--- src/rtl/x_uart_dump_if.sv ---
// rtl/x_uart_dump_if.sv - UART pins and status flags of the delay-line dumper
interface x_uart_dump_if;
   logic i_uart_rx;
   logic o_uart_tx;
   logic o_busy;
   logic o_capture;

   modport slave  (input i_uart_rx, output o_uart_tx, o_busy, o_capture);
   modport master (output i_uart_rx, input o_uart_tx, o_busy, o_capture);
endinterface

--- src/rtl/x_uart_dump.sv ---
// rtl/x_uart_dump.sv - 8N1 command receiver that snapshots a delay-line channel and streams it out
module x_uart_dump #(
   parameter int p_length   = 32,
   parameter int p_channels = 2,
   parameter int p_clk_hz   = 12000000,
   parameter int p_baud     = 115200
) (
   input  logic                           i_clk,
   input  logic                           i_nrst,
   input  logic [p_channels*p_length-1:0] i_data,
   x_uart_dump_if.slave                   uart
);
   localparam int p_timer_top = p_clk_hz / p_baud;
   localparam int c_tw        = $clog2(p_timer_top);
   localparam int c_nbytes    = (p_length + 7) / 8;
   localparam int c_padw      = c_nbytes * 8;
   localparam int c_bw        = ($clog2(c_nbytes + 1) < 1) ? 1 : $clog2(c_nbytes + 1);

   localparam logic [c_tw-1:0] c_top_m1  = c_tw'(p_timer_top - 1);
   localparam logic [c_tw-1:0] c_half_m1 = c_tw'(p_timer_top / 2 - 1);
   localparam logic [c_bw-1:0] c_last    = c_bw'(c_nbytes - 1);

   typedef enum logic [1:0] {R_IDLE, R_START, R_DATA, R_STOP} r_state_e;
   typedef enum logic [3:0] {T_IDLE, T_START, T_D0, T_D1, T_D2, T_D3,
                             T_D4, T_D5, T_D6, T_D7, T_STOP} t_state_e;

   logic                rx_meta_q, rxs_q;
   r_state_e            r_state_q, r_state_d;
   logic [c_tw-1:0]     r_timer_q, r_timer_d;
   logic [2:0]          r_bit_q, r_bit_d;
   logic [7:0]          r_shift_q, r_shift_d;
   logic                rx_valid;

   t_state_e            t_state_q, t_state_d;
   logic [c_tw-1:0]     t_timer_q, t_timer_d;
   logic [c_bw-1:0]     byte_q, byte_d;
   logic [p_length-1:0] snap_q, snap_d;
   logic                err_q, err_d;
   logic                busy_q, busy_d;
   logic                cap_q, cap_d;
   logic                tx_q, tx_d;

   logic [p_length-1:0] chan_word;
   logic [c_padw-1:0]   snap_pad;
   logic [7:0]          cur_byte;
   logic [2:0]          d_idx;
   logic                is_data, accept, last_byte;

   always_ff @(posedge i_clk or negedge i_nrst) begin
      if (!i_nrst) begin
         rx_meta_q <= 1'b1;
         rxs_q     <= 1'b1;
         r_state_q <= R_IDLE;
         r_timer_q <= '0;
         r_bit_q   <= '0;
         r_shift_q <= '0;
         t_state_q <= T_IDLE;
         t_timer_q <= '0;
         byte_q    <= '0;
         snap_q    <= '0;
         err_q     <= 1'b0;
         busy_q    <= 1'b0;
         cap_q     <= 1'b0;
         tx_q      <= 1'b1;
      end else begin
         rx_meta_q <= uart.i_uart_rx;
         rxs_q     <= rx_meta_q;
         r_state_q <= r_state_d;
         r_timer_q <= r_timer_d;
         r_bit_q   <= r_bit_d;
         r_shift_q <= r_shift_d;
         t_state_q <= t_state_d;
         t_timer_q <= t_timer_d;
         byte_q    <= byte_d;
         snap_q    <= snap_d;
         err_q     <= err_d;
         busy_q    <= busy_d;
         cap_q     <= cap_d;
         tx_q      <= tx_d;
      end
   end

   // Receiver: start bit confirmed at half a bit, then every sample lands mid-bit
   always_comb begin
      r_state_d = r_state_q;
      r_timer_d = r_timer_q + 1'b1;
      r_bit_d   = r_bit_q;
      r_shift_d = r_shift_q;
      rx_valid  = 1'b0;
      unique case (r_state_q)
         R_IDLE: begin
            r_timer_d = '0;
            if (!rxs_q) r_state_d = R_START;
         end
         R_START: begin
            if (r_timer_q == c_half_m1) begin
               r_timer_d = '0;
               r_bit_d   = '0;
               r_state_d = rxs_q ? R_IDLE : R_DATA;
            end
         end
         R_DATA: begin
            if (r_timer_q == c_top_m1) begin
               r_timer_d = '0;
               r_shift_d = {rxs_q, r_shift_q[7:1]};
               r_bit_d   = r_bit_q + 1'b1;
               if (r_bit_q == 3'd7) r_state_d = R_STOP;
            end
         end
         R_STOP: begin
            if (r_timer_q == c_top_m1) begin
               r_timer_d = '0;
               rx_valid  = rxs_q;
               r_state_d = R_IDLE;
            end
         end
         default: r_state_d = R_IDLE;
      endcase
   end

   always_comb begin
      chan_word = '0;
      for (int c = 0; c < p_channels; c++) begin
         if (r_shift_q == 8'(c)) chan_word = i_data[c*p_length +: p_length];
      end
   end

   assign is_data = (32'(r_shift_q) < p_channels);
   assign accept  = rx_valid && !busy_q;

   // Bits above p_length in the final byte go out as zero
   always_comb begin
      snap_pad               = '0;
      snap_pad[p_length-1:0] = snap_q;
   end

   assign cur_byte  = err_q ? 8'hEE : snap_pad[{byte_q, 3'b000} +: 8];
   assign last_byte = err_q || (byte_q == c_last);

   always_comb begin
      t_state_d = t_state_q;
      t_timer_d = '0;
      byte_d    = byte_q;
      snap_d    = snap_q;
      err_d     = err_q;
      busy_d    = busy_q;
      cap_d     = 1'b0;
      tx_d      = 1'b1;
      d_idx     = '0;
      if (accept) begin
         busy_d = 1'b1;
         cap_d  = is_data;
         err_d  = !is_data;
         if (is_data) snap_d = chan_word;
      end
      if (t_state_q == T_IDLE) begin
         if (busy_q) t_state_d = T_START;
      end else begin
         t_timer_d = t_timer_q + 1'b1;
         if (t_timer_q == c_top_m1) begin
            t_timer_d = '0;
            if (t_state_q == T_STOP) begin
               if (last_byte) begin
                  t_state_d = T_IDLE;
                  busy_d    = 1'b0;
                  byte_d    = '0;
               end else begin
                  t_state_d = T_START;
                  byte_d    = byte_q + 1'b1;
               end
            end else begin
               t_state_d = t_state_e'(t_state_q + 4'd1);
            end
         end
      end
      // Line level is registered from the next state so it stays aligned with t_state_q
      unique case (t_state_d)
         T_IDLE:  tx_d = 1'b1;
         T_START: tx_d = 1'b0;
         T_STOP:  tx_d = 1'b1;
         default: begin
            d_idx = 3'(t_state_d - T_D0);
            tx_d  = cur_byte[d_idx];
         end
      endcase
   end

   assign uart.o_uart_tx = tx_q;
   assign uart.o_busy    = busy_q;
   assign uart.o_capture = cap_q;
endmodule

--- src/flat_wrapper.sv ---
// flat-port wrapper written by rule: the top's interface ports become plain ports
module x_uart_dump_flat 
#(
   parameter int p_length   = 32,
   parameter int p_channels = 2,
   parameter int p_clk_hz   = 12000000,
   parameter int p_baud     = 115200
)
  (i_clk, i_nrst, i_data, uart_i_uart_rx, uart_o_uart_tx, uart_o_busy, uart_o_capture);
  x_uart_dump_if uart_i ();
  input  logic i_clk;
  input  logic i_nrst;
  input  logic [p_channels*p_length-1:0] i_data;
  input wire logic [$bits(uart_i.i_uart_rx)-1:0] uart_i_uart_rx;
  output wire logic [$bits(uart_i.o_uart_tx)-1:0] uart_o_uart_tx;
  output wire logic [$bits(uart_i.o_busy)-1:0] uart_o_busy;
  output wire logic [$bits(uart_i.o_capture)-1:0] uart_o_capture;
  assign uart_i.i_uart_rx = uart_i_uart_rx;
  assign uart_o_uart_tx = uart_i.o_uart_tx;
  assign uart_o_busy = uart_i.o_busy;
  assign uart_o_capture = uart_i.o_capture;
  x_uart_dump #(.p_length(p_length), .p_channels(p_channels), .p_clk_hz(p_clk_hz), .p_baud(p_baud)) u_core (.i_clk(i_clk), .i_nrst(i_nrst), .i_data(i_data), .uart(uart_i));
endmodule
--- config.mk ---
export PLATFORM = asap7
export DESIGN_NAME = x_uart_dump_flat
export DESIGN_NICKNAME = d
export VERILOG_FILES = /design/src/rtl/x_uart_dump_if.sv /design/src/rtl/x_uart_dump.sv /design/src/flat_wrapper.sv
export SDC_FILE = /design/constraint.sdc
export NUM_CORES = 1
export LEC_CHECK = 0
export ABC_AREA = 1
export BUFFER_PORTS_ARGS = -buffer_cell BUFx2_ASAP7_75t_R
export CORE_ASPECT_RATIO = 0.75
export CORE_MARGIN = 1.2
export CORE_UTILIZATION = 40
export CORNER = BC
export CTS_CLUSTER_DIAMETER = 25
export CTS_CLUSTER_SIZE = 12
export DETAILED_ROUTE_END_ITERATION = 8
export PLACE_DENSITY_LB_ADDON = 0.15
export SETUP_SLACK_MARGIN = 15.0
export SYNTH_ARGS = -nofsm -noshare
export SYNTH_HDL_FRONTEND = slang
export SYNTH_SLANG_ARGS = --single-unit
--- constraint.sdc ---
# times in ps, capacitances in fF
create_clock -name i_clk -period 610 [get_ports i_clk]
set_clock_uncertainty 5 [all_clocks]
set_input_delay 122 -clock i_clk [delete_from_list [all_inputs] [get_ports i_clk]]
set_output_delay 122 -clock i_clk [all_outputs]
set_load 3 [all_outputs]
--- asap7_excerpts/config.mk ---
# Some lines of asap7/config.mk
# A value set with ?= is a default, which the design's own settings replace.
export DONT_USE_CELLS          = *x1p*_ASAP7* *xp*_ASAP7*
export DONT_USE_CELLS          += SDF* ICG*
export IO_PLACER_H             ?= M4
export IO_PLACER_V             ?= M5
export MIN_ROUTING_LAYER       ?= M2
export MIN_CLK_ROUTING_LAYER   ?= M4
export MAX_ROUTING_LAYER       ?= M7
--- asap7_excerpts/tech.lef ---
# Some lines of asap7/lef/asap7_tech_1x_201209.lef
LAYER M1
  TYPE ROUTING ;
  DIRECTION VERTICAL ;
  PITCH 0.036 ;
  WIDTH 0.018 ;
END M1
LAYER M2
  TYPE ROUTING ;
  DIRECTION HORIZONTAL ;
  WIDTH 0.018 ;
  PITCH 0.045 0.036 ;
END M2
LAYER M3
  TYPE ROUTING ;
  DIRECTION VERTICAL ;
  PITCH 0.036 ;
  WIDTH 0.018 ;
END M3
LAYER M4
  TYPE ROUTING ;
  DIRECTION HORIZONTAL ;
  PITCH 0.048 ;
  WIDTH 0.024 ;
END M4
LAYER M5
  TYPE ROUTING ;
  DIRECTION VERTICAL ;
  PITCH 0.048 ;
  WIDTH 0.024 ;
END M5
LAYER M6
  TYPE ROUTING ;
  DIRECTION HORIZONTAL ;
  PITCH 0.064 ;
  WIDTH 0.032 ;
END M6
LAYER M7
  TYPE ROUTING ;
  DIRECTION VERTICAL ;
  PITCH 0.064 ;
  WIDTH 0.032 ;
  TYPE ROUTING ;
  DIRECTION VERTICAL ;
END M7
# Some lines of asap7/lef/asap7sc7p5t_28_R_1x_220121a.lef
SITE asap7sc7p5t
  CLASS CORE ;
  SIZE 0.054 BY 0.270 ;
END asap7sc7p5t
--- asap7_excerpts/setRC.tcl ---
# Some lines of asap7/setRC.tcl
# Resistance in kohm and capacitance in fF, per um of wire. Final timing uses extracted values instead.
set_layer_rc -layer M2 -resistance 4.62311E-02 -capacitance 1.84542E-01
set_layer_rc -layer M3 -resistance 3.63251E-02 -capacitance 1.53955E-01
set_layer_rc -layer M4 -resistance 2.03083E-02 -capacitance 1.89434E-01
set_layer_rc -layer M5 -resistance 1.93005E-02 -capacitance 1.71593E-01
set_layer_rc -layer M6 -resistance 1.18619E-02 -capacitance 1.76146E-01
set_layer_rc -layer M7 -resistance 1.25311E-02 -capacitance 1.47030E-01
set_wire_rc -signal -resistance 3.23151E-02 -capacitance 1.73323E-01
set_wire_rc -clock -resistance 5.13971E-02 -capacitance 1.44549E-01
--- asap7_excerpts/cells.lib ---
/* Excerpt of the cell library that the flow read, with its values unchanged. It holds, for a
   selection of cell families, the type with the most instances after synthesis of run 1. It also
   covers part of the worst setup path after synthesis of run 1. Delay tables are given for some
   arcs of that path. The other tables are samples, cut to their first index points. All files have
   the units and conditions of the first. Other cells, attributes and tables are omitted. */
/* asap7/lib/NLDM/asap7sc7p5t_INVBUF_RVT_FF_nldm_220122.lib.gz */
library (asap7sc7p5t_INVBUF_RVT_FF_nldm_211120) {
  delay_model : table_lookup;
  capacitive_load_unit (1,ff);
  leakage_power_unit : "1pW";
  time_unit : "1ps";
  voltage_unit : "1V";
  input_threshold_pct_fall : 50;
  input_threshold_pct_rise : 50;
  nom_temperature : 0;
  nom_voltage : 0.77;
  output_threshold_pct_fall : 50;
  output_threshold_pct_rise : 50;
  slew_lower_threshold_pct_fall : 10;
  slew_lower_threshold_pct_rise : 10;
  slew_upper_threshold_pct_fall : 90;
  slew_upper_threshold_pct_rise : 90;
  operating_conditions (PVT_0P77V_0C) {
    process : 1;
    temperature : 0;
    voltage : 0.77;
  }
  cell (INVx1_ASAP7_75t_R) {
    area : 0.04374;
    leakage_power () {
      value : 32.6162;
    }
    pin (Y) {
      direction : output;
      function : "!A";
      max_capacitance : 46.08;
    }
    pin (A) {
      direction : input;
      capacitance : 0.683716;
    }
  }
}
/* asap7/lib/NLDM/asap7sc7p5t_OA_RVT_FF_nldm_211120.lib.gz */
library (asap7sc7p5t_OA_RVT_FF_nldm_211120) {
  cell (OA21x2_ASAP7_75t_R) {
    area : 0.10206;
    leakage_power () {
      value : 118.393;
    }
    pin (Y) {
      direction : output;
      function : "(A1 * B) + (A2 * B)";
      max_capacitance : 92.16;
    }
    pin (A1) {
      direction : input;
      capacitance : 0.618357;
    }
    pin (A2) {
      direction : input;
      capacitance : 0.64849;
    }
    pin (B) {
      direction : input;
      capacitance : 0.636321;
    }
  }
}
/* asap7/lib/NLDM/asap7sc7p5t_SIMPLE_RVT_FF_nldm_211120.lib.gz */
library (asap7sc7p5t_SIMPLE_RVT_FF_nldm_250407) {
  lu_table_template (delay_template_7x7) {
    variable_1 : input_net_transition;
    variable_2 : total_output_net_capacitance;
  }
  cell (NAND2x1_ASAP7_75t_R) {
    area : 0.08748;
    cell_leakage_power : 73.0228;
    leakage_power () {
      value : 73.0228;
    }
    pin (Y) {
      direction : output;
      function : "(!A) + (!B)";
      max_capacitance : 46.08;
    }
    pin (A) {
      direction : input;
      capacitance : 1.07898;
    }
    pin (B) {
      direction : input;
      capacitance : 1.08055;
    }
  }
  cell (NOR2x1_ASAP7_75t_R) {
    area : 0.08748;
    cell_leakage_power : 45.8729;
    leakage_power () {
      value : 45.8729;
    }
    pin (Y) {
      direction : output;
      function : "(!A * !B)";
      max_capacitance : 46.08;
    }
    pin (A) {
      direction : input;
      capacitance : 1.08944;
    }
    pin (B) {
      direction : input;
      capacitance : 1.10419;
    }
  }
  cell (NOR2x2_ASAP7_75t_R) {
    area : 0.1458;
    pin (Y) {
      direction : output;
      function : "(!A * !B)";
      max_capacitance : 92.16;
      timing () {
        related_pin : "A";
        timing_sense : negative_unate;
        timing_type : combinational;
        cell_rise (delay_template_7x7) {
          index_1 ("5, 10, 20, 40, 80, 160, 320");
          index_2 ("1.44, 2.88, 5.76, 11.52, 23.04, 46.08, 92.16");
          values ( \
            "6.8297, 8.7579, 12.5229, 19.9704, 34.7929, 64.4084, 123.62", \
            "8.0315, 10.0268, 13.8147, 21.2859, 36.1249, 65.7731, 124.969", \
            "9.58337, 11.9701, 16.1739, 23.7155, 38.6001, 68.2467, 127.481", \
            "11.6661, 14.6001, 19.6314, 28.2149, 43.3857, 73.1102, 132.35", \
            "14.1402, 18.0453, 24.4266, 34.8936, 52.2971, 82.6742, 142.055", \
            "16.9904, 22.2108, 30.758, 44.065, 65.2626, 100.323, 161.283", \
            "20.6604, 27.5909, 38.731, 56.3035, 83.4551, 126.25, 196.536" \
          );
        }
      }
    }
    pin (A) {
      direction : input;
      capacitance : 2.10831;
    }
    pin (B) {
      direction : input;
      capacitance : 2.22658;
    }
  }
  cell (OR5x1_ASAP7_75t_R) {
    area : 0.11664;
    pin (Y) {
      direction : output;
      function : "(A) + (B) + (C) + (D) + (E)";
      max_capacitance : 46.08;
      timing () {
        related_pin : "B";
        timing_sense : positive_unate;
        timing_type : combinational;
        cell_fall (delay_template_7x7) {
          index_1 ("5, 10, 20, 40, 80, 160, 320");
          index_2 ("0.72, 1.44, 2.88, 5.76, 11.52, 23.04, 46.08");
          values ( \
            "27.619, 30.7983, 35.9428, 44.4365, 59.1657, 86.4458, 139.865", \
            "28.5754, 31.7457, 36.8997, 45.3924, 60.125, 87.4072, 140.828", \
            "30.6456, 33.8186, 38.9584, 47.469, 62.2066, 89.4968, 142.914", \
            "34.6986, 37.9151, 43.0967, 51.6327, 66.4131, 93.7311, 147.138", \
            "40.9411, 44.2135, 49.5397, 58.2588, 73.3213, 100.796, 154.209", \
            "51.028, 54.4637, 59.9284, 68.7626, 83.8118, 111.597, 165.28", \
            "67.393, 71.1619, 77.0051, 86.16, 101.471, 129.184, 182.915" \
          );
        }
      }
    }
    pin (A) {
      direction : input;
      capacitance : 0.56734;
    }
    pin (B) {
      direction : input;
      capacitance : 0.522478;
    }
    pin (C) {
      direction : input;
      capacitance : 0.520474;
    }
    pin (D) {
      direction : input;
      capacitance : 0.52088;
    }
    pin (E) {
      direction : input;
      capacitance : 0.561649;
    }
  }
}
/* asap7/lib/NLDM/asap7sc7p5t_SEQ_RVT_FF_nldm_220123.lib */
library (asap7sc7p5t_SEQ_RVT_FF_nldm_220123) {
  lu_table_template (delay_template_7x7) {
    variable_1 : input_net_transition;
    variable_2 : total_output_net_capacitance;
  }
  power_lut_template (passive_power_template_7x1) {
    variable_1 : input_transition_time;
  }
  cell (DFFASRHQNx1_ASAP7_75t_R) {
    area : 0.37908;
    leakage_power () {
      value : 190.671;
    }
    pin (QN) {
      direction : output;
      function : "IQN";
      max_capacitance : 46.08;
      timing () {
        related_pin : "CLK";
        timing_sense : non_unate;
        timing_type : rising_edge;
        cell_fall (delay_template_7x7) {
          index_1 ("5, 10, 20, 40, 80, 160, 320");
          index_2 ("0.72, 1.44, 2.88, 5.76, 11.52, 23.04, 46.08");
          values ( \
            "36.5224, 40.4407, 46.7566, 56.3899, 71.9257, 99.6584, 153.253", \
            "38.0546, 41.9779, 48.2945, 57.9249, 73.4601, 101.169, 154.744", \
            "40.8568, 44.7739, 51.0991, 60.73, 76.2625, 103.966, 157.508", \
            "45.0069, 48.9207, 55.2367, 64.8754, 80.4174, 108.155, 161.747", \
            "50.5199, 54.4289, 60.7485, 70.3828, 85.9414, 113.695, 167.257", \
            "57.7569, 61.6462, 67.9493, 77.5765, 93.1119, 120.851, 174.49", \
            "66.8251, 70.6945, 76.9778, 86.5942, 102.135, 129.85, 183.41" \
          );
        }
      }
    }
    pin (CLK) {
      direction : input;
      capacitance : 0.503152;
      internal_power () {
        when : "(!D * !RESETN * !SETN * !QN)";
        rise_power (passive_power_template_7x1) {
          index_1 ("5, 10, 20");
          values ( \
            "0.3345, 0.32966, 0.324972" \
          );
        }
      }
    }
    pin (D) {
      direction : input;
      capacitance : 0.623429;
    }
    pin (RESETN) {
      direction : input;
      capacitance : 0.802909;
    }
    pin (SETN) {
      direction : input;
      capacitance : 1.16446;
    }
    ff (IQN,IQNN) {
      clear : "!SETN";
      clocked_on : "CLK";
      next_state : "!D";
      preset : "!RESETN";
    }
  }
}
### Use of the excerpt's cells after synthesis of run 1

Instances and area:

| library cell | number | area (um^2) |
|---|---|---|
| DFFASRHQNx1 | 72 | 27.294 |
| NAND2x1 | 69 | 6.036 |
| INVx1 | 49 | 2.143 |
| OA21x2 | 43 | 4.389 |
| NOR2x1 | 35 | 3.062 |
| NOR2x2 | 3 | 0.437 |
| OR5x1 | 1 | 0.117 |
| types not in the excerpt (19) | 174 | 19.216 |
| all cells | 446 | 62.694 |

### Cell delays on the worst setup path before layout of run 1

OpenSTA, ideal clock, no wires.

| start of the path | value |
|---|---|
| path kind | register to register |
| clock arrival at the launching flip-flop | 0.0 ps |

Arc by arc:

| library cell | arc | transitions | input transition (ps) | fanout | load (fF) | cell delay (ps) |
|---|---|---|---|---|---|---|
| DFFASRHQNx1 | CLK -> QN | rise -> fall | 0.0 | 3 | 3.78 | 48.2 |
| NOR2x2 | A -> Y | fall -> rise | 31.1 | 3 | 3.51 | 14.5 |
| NAND2x2 | B -> Y | rise -> fall | 19.0 | 5 | 3.46 | 10.7 |
| OR5x1 | B -> Y | fall -> fall | 13.9 | 4 | 4.44 | 42.3 |
| NOR2x2 | B -> Y | fall -> rise | 30.1 | 3 | 3.43 | 14.7 |
| NAND2x2 | B -> Y | rise -> fall | 19.1 | 3 | 3.98 | 11.4 |
| BUFx12f | A -> Y | fall -> fall | 14.9 | 10 | 11.16 | 17.0 |
| BUFx12f | A -> Y | fall -> fall | 9.3 | 10 | 10.81 | 15.2 |
| NAND2x1 | B -> Y | fall -> rise | 9.0 | 1 | 0.64 | 7.2 |
| OA21x2 | B -> Y | rise -> rise | 13.1 | 1 | 0.62 | 16.3 |

| end of the path | value |
|---|---|
| data arrival time | 197.4 ps |
| required time | 590.3 ps |
| slack | 393.0 ps |

==> flow_summary.yaml, run 1 <==
grt:
  grt_pass1_vias: 4016
  overflow: 0
  grt.total_usage: 0.0654
  grt_first_pass_wirelength_um: 1890
  grt_max_degree: 67
critical_path:
  cp_max_fo: 66
  worstSetupEndpointType: "flop"
  cp.arrival_ps: 340
  crit_type: "flop to flop"
  r2r_end: "u_core.snap_pad[0]"
  cp-start-kind: "flop"
  worstRegToRegCells: 7
  worst_ep_required_time_ps: 638
  timing.rr.start: "u_core.r_timer_q[0]"
  rrSetupSlack_ps: 298
final_layout:
  nFillCells: 829
  most-common-layout-cells: "BUFx2, DFFASRHQNx1, TIEHIx1"
  syn2layout_area_growth_pct: 16.2
  final_common_cell: "BUFx2"
  multi_input_area_um2: 31.3
  fin_nets: 645
  finish.utilization: 0.482
  regArea_um2: 27.3
  layout-drive-gt1-share: 0.278
  antenna_cells: 0
detailed_routing:
  via_count: 4292
  drt_iter0_markers: 86
  drt_wl_total_um: 1180
  firstDrtPassIters: 3
  wl_per_cell_um: 1.79
  drc: 0
  viasPerCell: 6.49
  drtAntennaViolNets: 0
  dr_wl_m4_um: 92
  dr_wl_m3_um: 515
  wl_m2_um: 528
synth:
  postSynthCellCount: 446
  netlist_area_um2: 62.7
  synth_seq_cells: 72
  yosysWarnings: 1
  syn_avg_cell_area_um2: 0.141
  yosysSeqAreaShare: 0.435
  yosysUniqueCellTypes: 26
sta:
  slew_headroom: 0.161
  tns_ps: 0
  hold_ws_ps: 26.9
  fmax_mhz: 3200
  hold_viol: 0
  min_period_ps: 312
  drv_slew: 0
  finalSetupViolCount: 0
  worst_slack_ps: 298
  worstMarginPinSlew_ps: 268
  rsz0062_at_grt: "no"
  min_period_over_period: 0.512
power:
  power.density_nw_per_um2: 3270
  power.total_mw: 0.238
  leakage_nw: 34.9
  power.internal_mw: 0.166
  p_sw_frac: 0.302
  pwr-share-clk: 0.491
  p_switching_mw: 0.0721
  pwr-share-seq: 0.420
  ir_worst_vdd_v: 0.00133
  comb_power_share: 0.089
die:
  core_area_um2: 151
  start_util: 0.414
  fp.dieW_um: 16.9
  die_height_um: 13.2
  rows: 39
  die_area_um2: 223
  ios: 70
min_path:
  hold_start: "u_core.rx_meta_q"
  hp-class: "flop to flop"
  holdPathStages: 1
  worstHoldEndpoint: "u_core.rxs_q"
clock_tree:
  cts_buffers: 9
  root_buffer: "BUFx4"
  cts_setup_buffers: 0
  clkSinkCount: 72
  path_clk_slew_ps: 17
  holdBufCountCts: 0
  post_cts_resized: 0
  cts_tree: "done"
  cts.path.max_buffers: 2
  clk_latency_ps: 47
  h-tree-depth: 3
place:
  dpl.hpwl_um: 871
  gp_congestion: 0.535
  io_buffers: 69
  pre_cts_slack_ps: 313
status:
  status: "completed"
flow_run:
  drv_cap: 0
registers in the layout (all words and copies together), names as in the netlist, 2 cells and up:
name              cells
u_core.byte_q         3
u_core.r_bit_q        3
u_core.r_shift_q      8
u_core.r_state_q      2
u_core.r_timer_q      7
u_core.snap_pad      32
u_core.t_state_q      4
u_core.t_timer_q      7
Yosys cell counts:
master       instances  area, µm²
AND2x2              16       1.40
AND3x1              15       1.31
AND4x1               2      0.204
AO21x1              29       2.54
AO22x1              32       4.20
AOI211x1             3      0.525
AOI21x1             17       1.98
BUFx12f              2      0.525
BUFx2               12      0.875
BUFx3                6      0.525
DFFASRHQNx1         72       27.3
INVx1               49       2.14
NAND2x1             69       6.04
NAND2x2              3      0.437
NAND3x1              3      0.481
NOR2x1              35       3.06
NOR2x2               3      0.437
NOR3x1               1      0.160
OA21x2              43       4.39
OA22x2               2      0.292
OAI21x1             19       2.22
OR2x2                2      0.175
OR4x1                2      0.204
OR5x1                1      0.117
TIEHIx1              1     0.0437
XOR2x2               7       1.12
metrics by stage:
step / instances / area [µm²]
floorplan: 517 / 65.8
global placement: 645 / 71.3
detailed placement: 645 / 71.3
CTS: 661 / 72.9
global route: 661 / 72.9
finish: 661 / 72.9
area by class of cell:
type | count | area share
Multi-Input combinational cell | 304 | 0.429
Clock buffer | 14 | 0.0198
Tap cell | 78 | 0.0312
Sequential cell | 72 | 0.375
Tie cell | 72 | 0.0432
Inverter | 49 | 0.0294
Timing Repair Buffer | 70 | 0.0702
Clock inverter | 2 | 0.00220
per-layer routing:
layer,track usage,vias to the layer above,part of all wire
M2,0.162,2398,0.45
M1,-,1675,-
M7,0,-,0
M6,0,0,0
M4,0.0281,48,0.078
M3,0.110,171,0.43
M5,0.0244,0,0.041
kinds of logic (layout without fill, tap and decap cells):
logic type	after synthesis	in the layout	share of synthesized area
AO/OA/AOI/OAI	145	145	0.257
AND/OR/NAND/NOR	152	152	0.224
flip-flops	72	72	0.435
other	1	72	0.000698
buffers and inverters	69	135	0.0649
XOR/XNOR	7	7	0.0179
worst max path at each step:
stage / from / to / slack (ps) / cells past startpoint
final: u_core.r_timer_q[0] / u_core.snap_pad[0] / 298 / 7
after global routing: u_core.byte_q[0] / u_core.uart.o_uart_tx / 293 / 9
after CTS: u_core.byte_q[0] / u_core.uart.o_uart_tx / 310 / 9
after detailed placement: u_core.byte_q[0] / u_core.uart.o_uart_tx / 313 / 9
after global placement: u_core.byte_q[0] / u_core.uart.o_uart_tx / 314 / 9
after floorplan: u_core.r_timer_q[0] / u_core.snap_pad[17] / 393 / 9
power groups by stage:
stage / registers, mW / clock network [mW] / logic [mW]
global placement: 0.103 / 0 / 0.0209
CTS: 0.100 / 0.120 / 0.0212
global route: 0.100 / 0.125 / 0.0227
detailed placement: 0.103 / 0 / 0.0211
finish: 0.100 / 0.117 / 0.0212
floorplan: 0.103 / 0 / 0.00793
critical path, cell delays in order, from the launching register on:
cell and delay, ps:
DFFASRHQNx1 54, NOR2x2 15, NAND2x2 12, OR5x1 44, NOR2x2 16, NAND2x2 46, NAND2x1 32, OA21x2 20
Note: power is estimated with default switching activity, not from simulation.
==> run 2, diff against run 1 <==
Settings changed: ABC_AREA 1 to 0.
Clock period 610 ps to 280 ps, I/O delays scaled along.
==> flow_summary.yaml, run 2 <==
die:
  ios: 70
  die_area_um2: 217
  rows: 38
  fp.dieW_um: 16.6
  die_height_um: 13.1
  core_area_um2: 145
  start_util: 0.417
sta:
  drv_slew: 0
  worstMarginPinSlew_ps: 117
  fmax_mhz: 3910
  min_period_over_period: 0.913
  rsz0062_at_grt: "no"
  min_period_ps: 256
  worst_slack_ps: 24.3
  finalSetupViolCount: 0
  slew_headroom: 0.634
  hold_ws_ps: 13.1
  tns_ps: 0
  hold_viol: 0
grt:
  grt_pass1_vias: 4110
  grt_max_degree: 66
  grt.total_usage: 0.0702
  overflow: 0
  grt_first_pass_wirelength_um: 1960
critical_path:
  setup.worst_path.start: "u_core.r_timer_q[4]"
  worstSetupEndpointType: "flop"
  rrSetupSlack_ps: 24
  cp-start-kind: "flop"
  crit_type: "flop to flop"
  r2r_end: "u_core.snap_pad[30]"
  timing.rr.start: "u_core.r_timer_q[4]"
  worstRegToRegCells: 8
  cp-endpoint: "u_core.snap_pad[30]"
  worst_ep_required_time_ps: 317
  cp.arrival_ps: 293
  cp_max_fo: 34
final_layout:
  final_common_cell: "BUFx2"
  nFillCells: 799
  most-common-layout-cells: "BUFx2, DFFASRHQNx1, TIEHIx1"
  fin_nets: 646
  syn2layout_area_growth_pct: 19.7
  multi_input_area_um2: 28.2
  antenna_cells: 0
  layout-drive-gt1-share: 0.329
  regArea_um2: 27.3
  largest_reg_flops: 32
synth:
  synth_seq_cells: 72
  yosysSeqAreaShare: 0.450
  netlist_area_um2: 60.6
  syn_avg_cell_area_um2: 0.139
  synth_top_cell_by_area: "DFFASRHQNx1"
  yosysMostFrequentCell: "DFFASRHQNx1"
  synthTopCellsByArea: "DFFASRHQNx1, OA211x2, AOI21x1, NAND2x1, INVx1"
  synth_flop_cell: "DFFASRHQNx1"
  ys_top_cells_by_count: "DFFASRHQNx1, INVx1, NAND2x1"
  yosysWarnings: 1
  synthArstFlopShare: 1.00
  yosysTopAreaCellShare: 0.450
  yosysUniqueCellTypes: 37
  postSynthCellCount: 435
detailed_routing:
  wl_m2_um: 505
  drt_wl_total_um: 1200
  viasPerCell: 6.65
  drt_iter0_markers: 135
  drc: 0
  dr_wl_m3_um: 532
  firstDrtPassIters: 4
  via_count: 4391
  drtAntennaViolNets: 0
  dr_wl_m4_um: 111
  wl_per_cell_um: 1.81
clock_tree:
  cts.path.max_buffers: 2
  cts_buffers: 9
  cts_tree: "done"
  clkSinkCount: 72
  h-tree-depth: 3
  clk_latency_ps: 48
  path_clk_slew_ps: 17
  root_buffer: "BUFx4"
flow_run:
  drv_cap: 0
place:
  pre_cts_slack_ps: 11.4
  io_buffers: 69
  dpl.hpwl_um: 913
  gp_congestion: 0.553
power:
  ir_worst_vdd_v: 0.00323
  leakage_nw: 42.4
  power.total_mw: 0.619
  power.density_nw_per_um2: 8530
min_path:
  holdPathStages: 2
  hp-class: "input pin to flop"
status:
  status: "completed"
## run 2: changes by cell type after synthesis, sizes merged, moves of 17 or more
cell and delta:
OA211 +52, OA21 -38, AO22 -32, NOR2 -31
AOI21 +27, INV +21, NAND2 -18, AO21 -17
## run 2: cell type report
type,count,area share
well taps,76,0.0305
clock buffers,15,0.0253
clock inverters,1,0.00100
tie cells,72,0.0434
repair buffers,86,0.0920
flip-flops and latches,72,0.376
multi-input cells,268,0.388
inverters,70,0.0434
## run 2: critical path, cell delays in order, from the launching register on
cell and delay, ps:
DFFASRHQNx1 44, INVx1 10, OR4x1 26, OR2x2 21, OR5x1 41, OR2x4 38
INVx6 19, OA211x2 27, AOI21x1 7
## run 2: worst min-delay path by stage
stage	startpoint	end	slack [ps]
after floorplan	i_nrst	u_core.rx_meta_q	25
after global placement	u_core.rx_meta_q	u_core.rxs_q	26
after detailed placement	u_core.rx_meta_q	u_core.rxs_q	26
after CTS	uart_i_uart_rx	u_core.rx_meta_q	11
after global routing	uart_i_uart_rx	u_core.rx_meta_q	10
final	uart_i_uart_rx	u_core.rx_meta_q	13
## run 2: cells by family after synthesis
family          count (synthesis)  share of synthesized area
simple gates                  133                      0.202
xor+xnor                        5                     0.0132
buf+inv                        94                     0.0847
flops                          72                      0.450
other cells                     1                   0.000722
compound gates                130                      0.249
## run 2: what timing repair did
item,in CTS,in global routing
setup buffers,0,2
hold endpoints to repair,1,0
hold buffers,1,0
resized for setup,2,1
pin swaps,0,0
setup endpoints to repair,32,33
## run 2: metrics by stage
stage / area [µm²] / cells / utilization
after floorplan: 63.7 / 506 / -
after global placement: 70.3 / 641 / 0.485
after detailed placement: 70.3 / 641 / 0.485
after CTS: 72.4 / 658 / 0.498
after global routing: 72.6 / 660 / 0.500
final: 72.6 / 660 / 0.500
## run 2: per-layer routing
| layer | global-route usage | share of wire | vias up |
|---|---|---|---|
| M7 | 0 | 0 | - |
| M6 | 0 | 0 | 0 |
| M5 | 0.0182 | 0.039 | 0 |
| M4 | 0.0347 | 0.093 | 47 |
| M3 | 0.125 | 0.44 | 199 |
| M2 | 0.168 | 0.42 | 2457 |
| M1 | - | - | 1688 |
## run 2: power by group
group	internal (mW)	switching, mW	total [mW]	leakage, nW
Sequential	0.273	0.000414	0.273	8.31
Clock	0.164	0.133	0.297	1.55
Combinational	0.0207	0.0283	0.0490	32.5
Total	0.457	0.162	0.619	42.4
==> run 3, diff against run 2 <==
Clock period 280 ps to 331 ps, I/O delays scaled along.
==> flow_summary.yaml, run 3 (synthesis gave the netlist of run 2 again) <==
grt:
  grt_pass1_vias: 4117
  grt_max_degree: 41
  grt.total_usage: 0.0679
  grt_first_pass_wirelength_um: 1910
  overflow: 0
final_layout:
  antenna_cells: 0
  fin_nets: 637
  syn2layout_area_growth_pct: 18.5
  largest_reg_flops: 32
  nFillCells: 786
  most-common-layout-cells: "DFFASRHQNx1, TIEHIx1, BUFx2"
  finish.utilization: 0.495
  regArea_um2: 27.3
  multi_input_area_um2: 28.1
  design_area_um2: 71.8
  layout-drive-gt1-share: 0.318
  final_cell_count_no_fill: 651
clock_tree:
  h-tree-depth: 3
  holdBufCountCts: 0
  cts_buffers: 9
  cts_tree: "done"
  path_clk_slew_ps: 17
  clkSinkCount: 72
  post_cts_resized: 0
  cts_setup_buffers: 0
  root_buffer: "BUFx4"
  cts.path.max_buffers: 2
  clk_latency_ps: 48
die:
  core_area_um2: 145
  rows: 38
  start_util: 0.417
  ios: 70
  die_area_um2: 217
  fp.dieW_um: 16.6
  die_height_um: 13.1
place:
  pre_cts_slack_ps: 56.6
  gp_congestion: 0.564
  io_buffers: 69
  dp.cells: 635
  placed_area_um2: 69.8
  dpl.hpwl_um: 901
detailed_routing:
  via_count: 4324
  drt_wl_total_um: 1180
  wl_per_cell_um: 1.81
  wl_m2_um: 510
  drtAntennaViolNets: 0
  drt_iter0_markers: 90
  firstDrtPassIters: 4
  dr_wl_m3_um: 525
  drc: 0
  dr_wl_m4_um: 103
  viasPerCell: 6.64
power:
  power.density_nw_per_um2: 7380
  ir_worst_vdd_v: 0.00336
  power.internal_mw: 0.385
  p_switching_mw: 0.145
  comb_power_share: 0.077
  leakage_nw: 41.3
  p_sw_frac: 0.273
  pwr-share-clk: 0.487
  pwr-share-seq: 0.436
  power.total_mw: 0.530
critical_path:
  critPathBufInv: 2
  crit_path_frequent_cell: "OR2x2"
  timing.rr.start: "u_core.r_timer_q[4]"
  cp.arrival_ps: 318
  rrSetupSlack_ps: 50
  r2r_end: "u_core.snap_pad[21]"
  slowest_delay_ps: 51
  slowest_stage: "DFFASRHQNx1"
  worstSetupEndpointType: "flop"
  worstRegToRegCells: 8
  setup.worst_path.start: "u_core.r_timer_q[4]"
  worst_ep_required_time_ps: 368
  cp-start-kind: "flop"
  crit_family: "simple AND/OR/NAND/NOR gates"
  path_cells: "INVx1 > OR4x1 > OR2x2 > OR5x1 > OR2x2 > INVx4 > OA211x2 > AOI21x1"
  crit_cells: 8
  cp_max_fo: 34
  crit_type: "flop to flop"
flow_run:
  drv_cap: 0
sta:
  min_period_ps: 281
  fmax_mhz: 3560
  hold_viol: 0
  rsz0062_at_grt: "no"
  drv_slew: 0
  finalSetupViolCount: 0
  worstMarginPinSlew_ps: 122
  tns_ps: 0
  hold_ws_ps: 11.2
  min_period_over_period: 0.850
  worst_slack_ps: 49.8
  slew_headroom: 0.618
min_path:
  hp-class: "input pin to flop"
  holdPathStages: 1
  worstHoldEndpoint: "u_core.rx_meta_q"
  hold_start: "uart_i_uart_rx"
status:
  status: "completed"
[run 3: worst max path at each step]
| stage | end |
|---|---|
| 6_report | u_core.snap_pad[21] |
| 5_1_grt | u_core.snap_pad[21] |
| 4_1_cts | u_core.uart.o_uart_tx |
| 3_5_place_dp | u_core.uart.o_uart_tx |
| 3_3_place_gp | u_core.snap_pad[8] |
| 2_1_floorplan | u_core.uart.o_uart_tx |
[run 3: worst register-to-register path, stage delays in order, from the launching register on]
cell and delay (ps):
DFFASRHQNx1 51, INVx1 12, OR4x1 27, OR2x2 21, OR5x1 42, OR2x2 40, INVx4 34, OA211x2 37
AOI21x1 7
[run 3: power by group through the flow]
stage	Sequential (mW)	Combinational (mW)	Clock, mW
floorplan	0.237	0.0140	0
global placement	0.238	0.0406	0
detailed placement	0.238	0.0408	0
CTS	0.231	0.0408	0.261
global route	0.230	0.0439	0.271
finish	0.231	0.0408	0.258
[run 3: cell type report]
type | count | area share
tap | 76 | 0.0309
multi-input combinational | 268 | 0.392
clock buffer | 13 | 0.0242
sequential | 72 | 0.380
tie | 72 | 0.0439
timing repair buffer | 77 | 0.0823
inverter | 70 | 0.0435
clock inverter | 3 | 0.00345
[run 3: per-layer routing]
metal,vias up,GRT usage,share of wire
M1,1670,-,-
M2,2375,0.170,0.43
M3,228,0.119,0.45
M4,51,0.0276,0.088
M5,0,0.0180,0.031
M6,0,0,0
M7,-,0,0
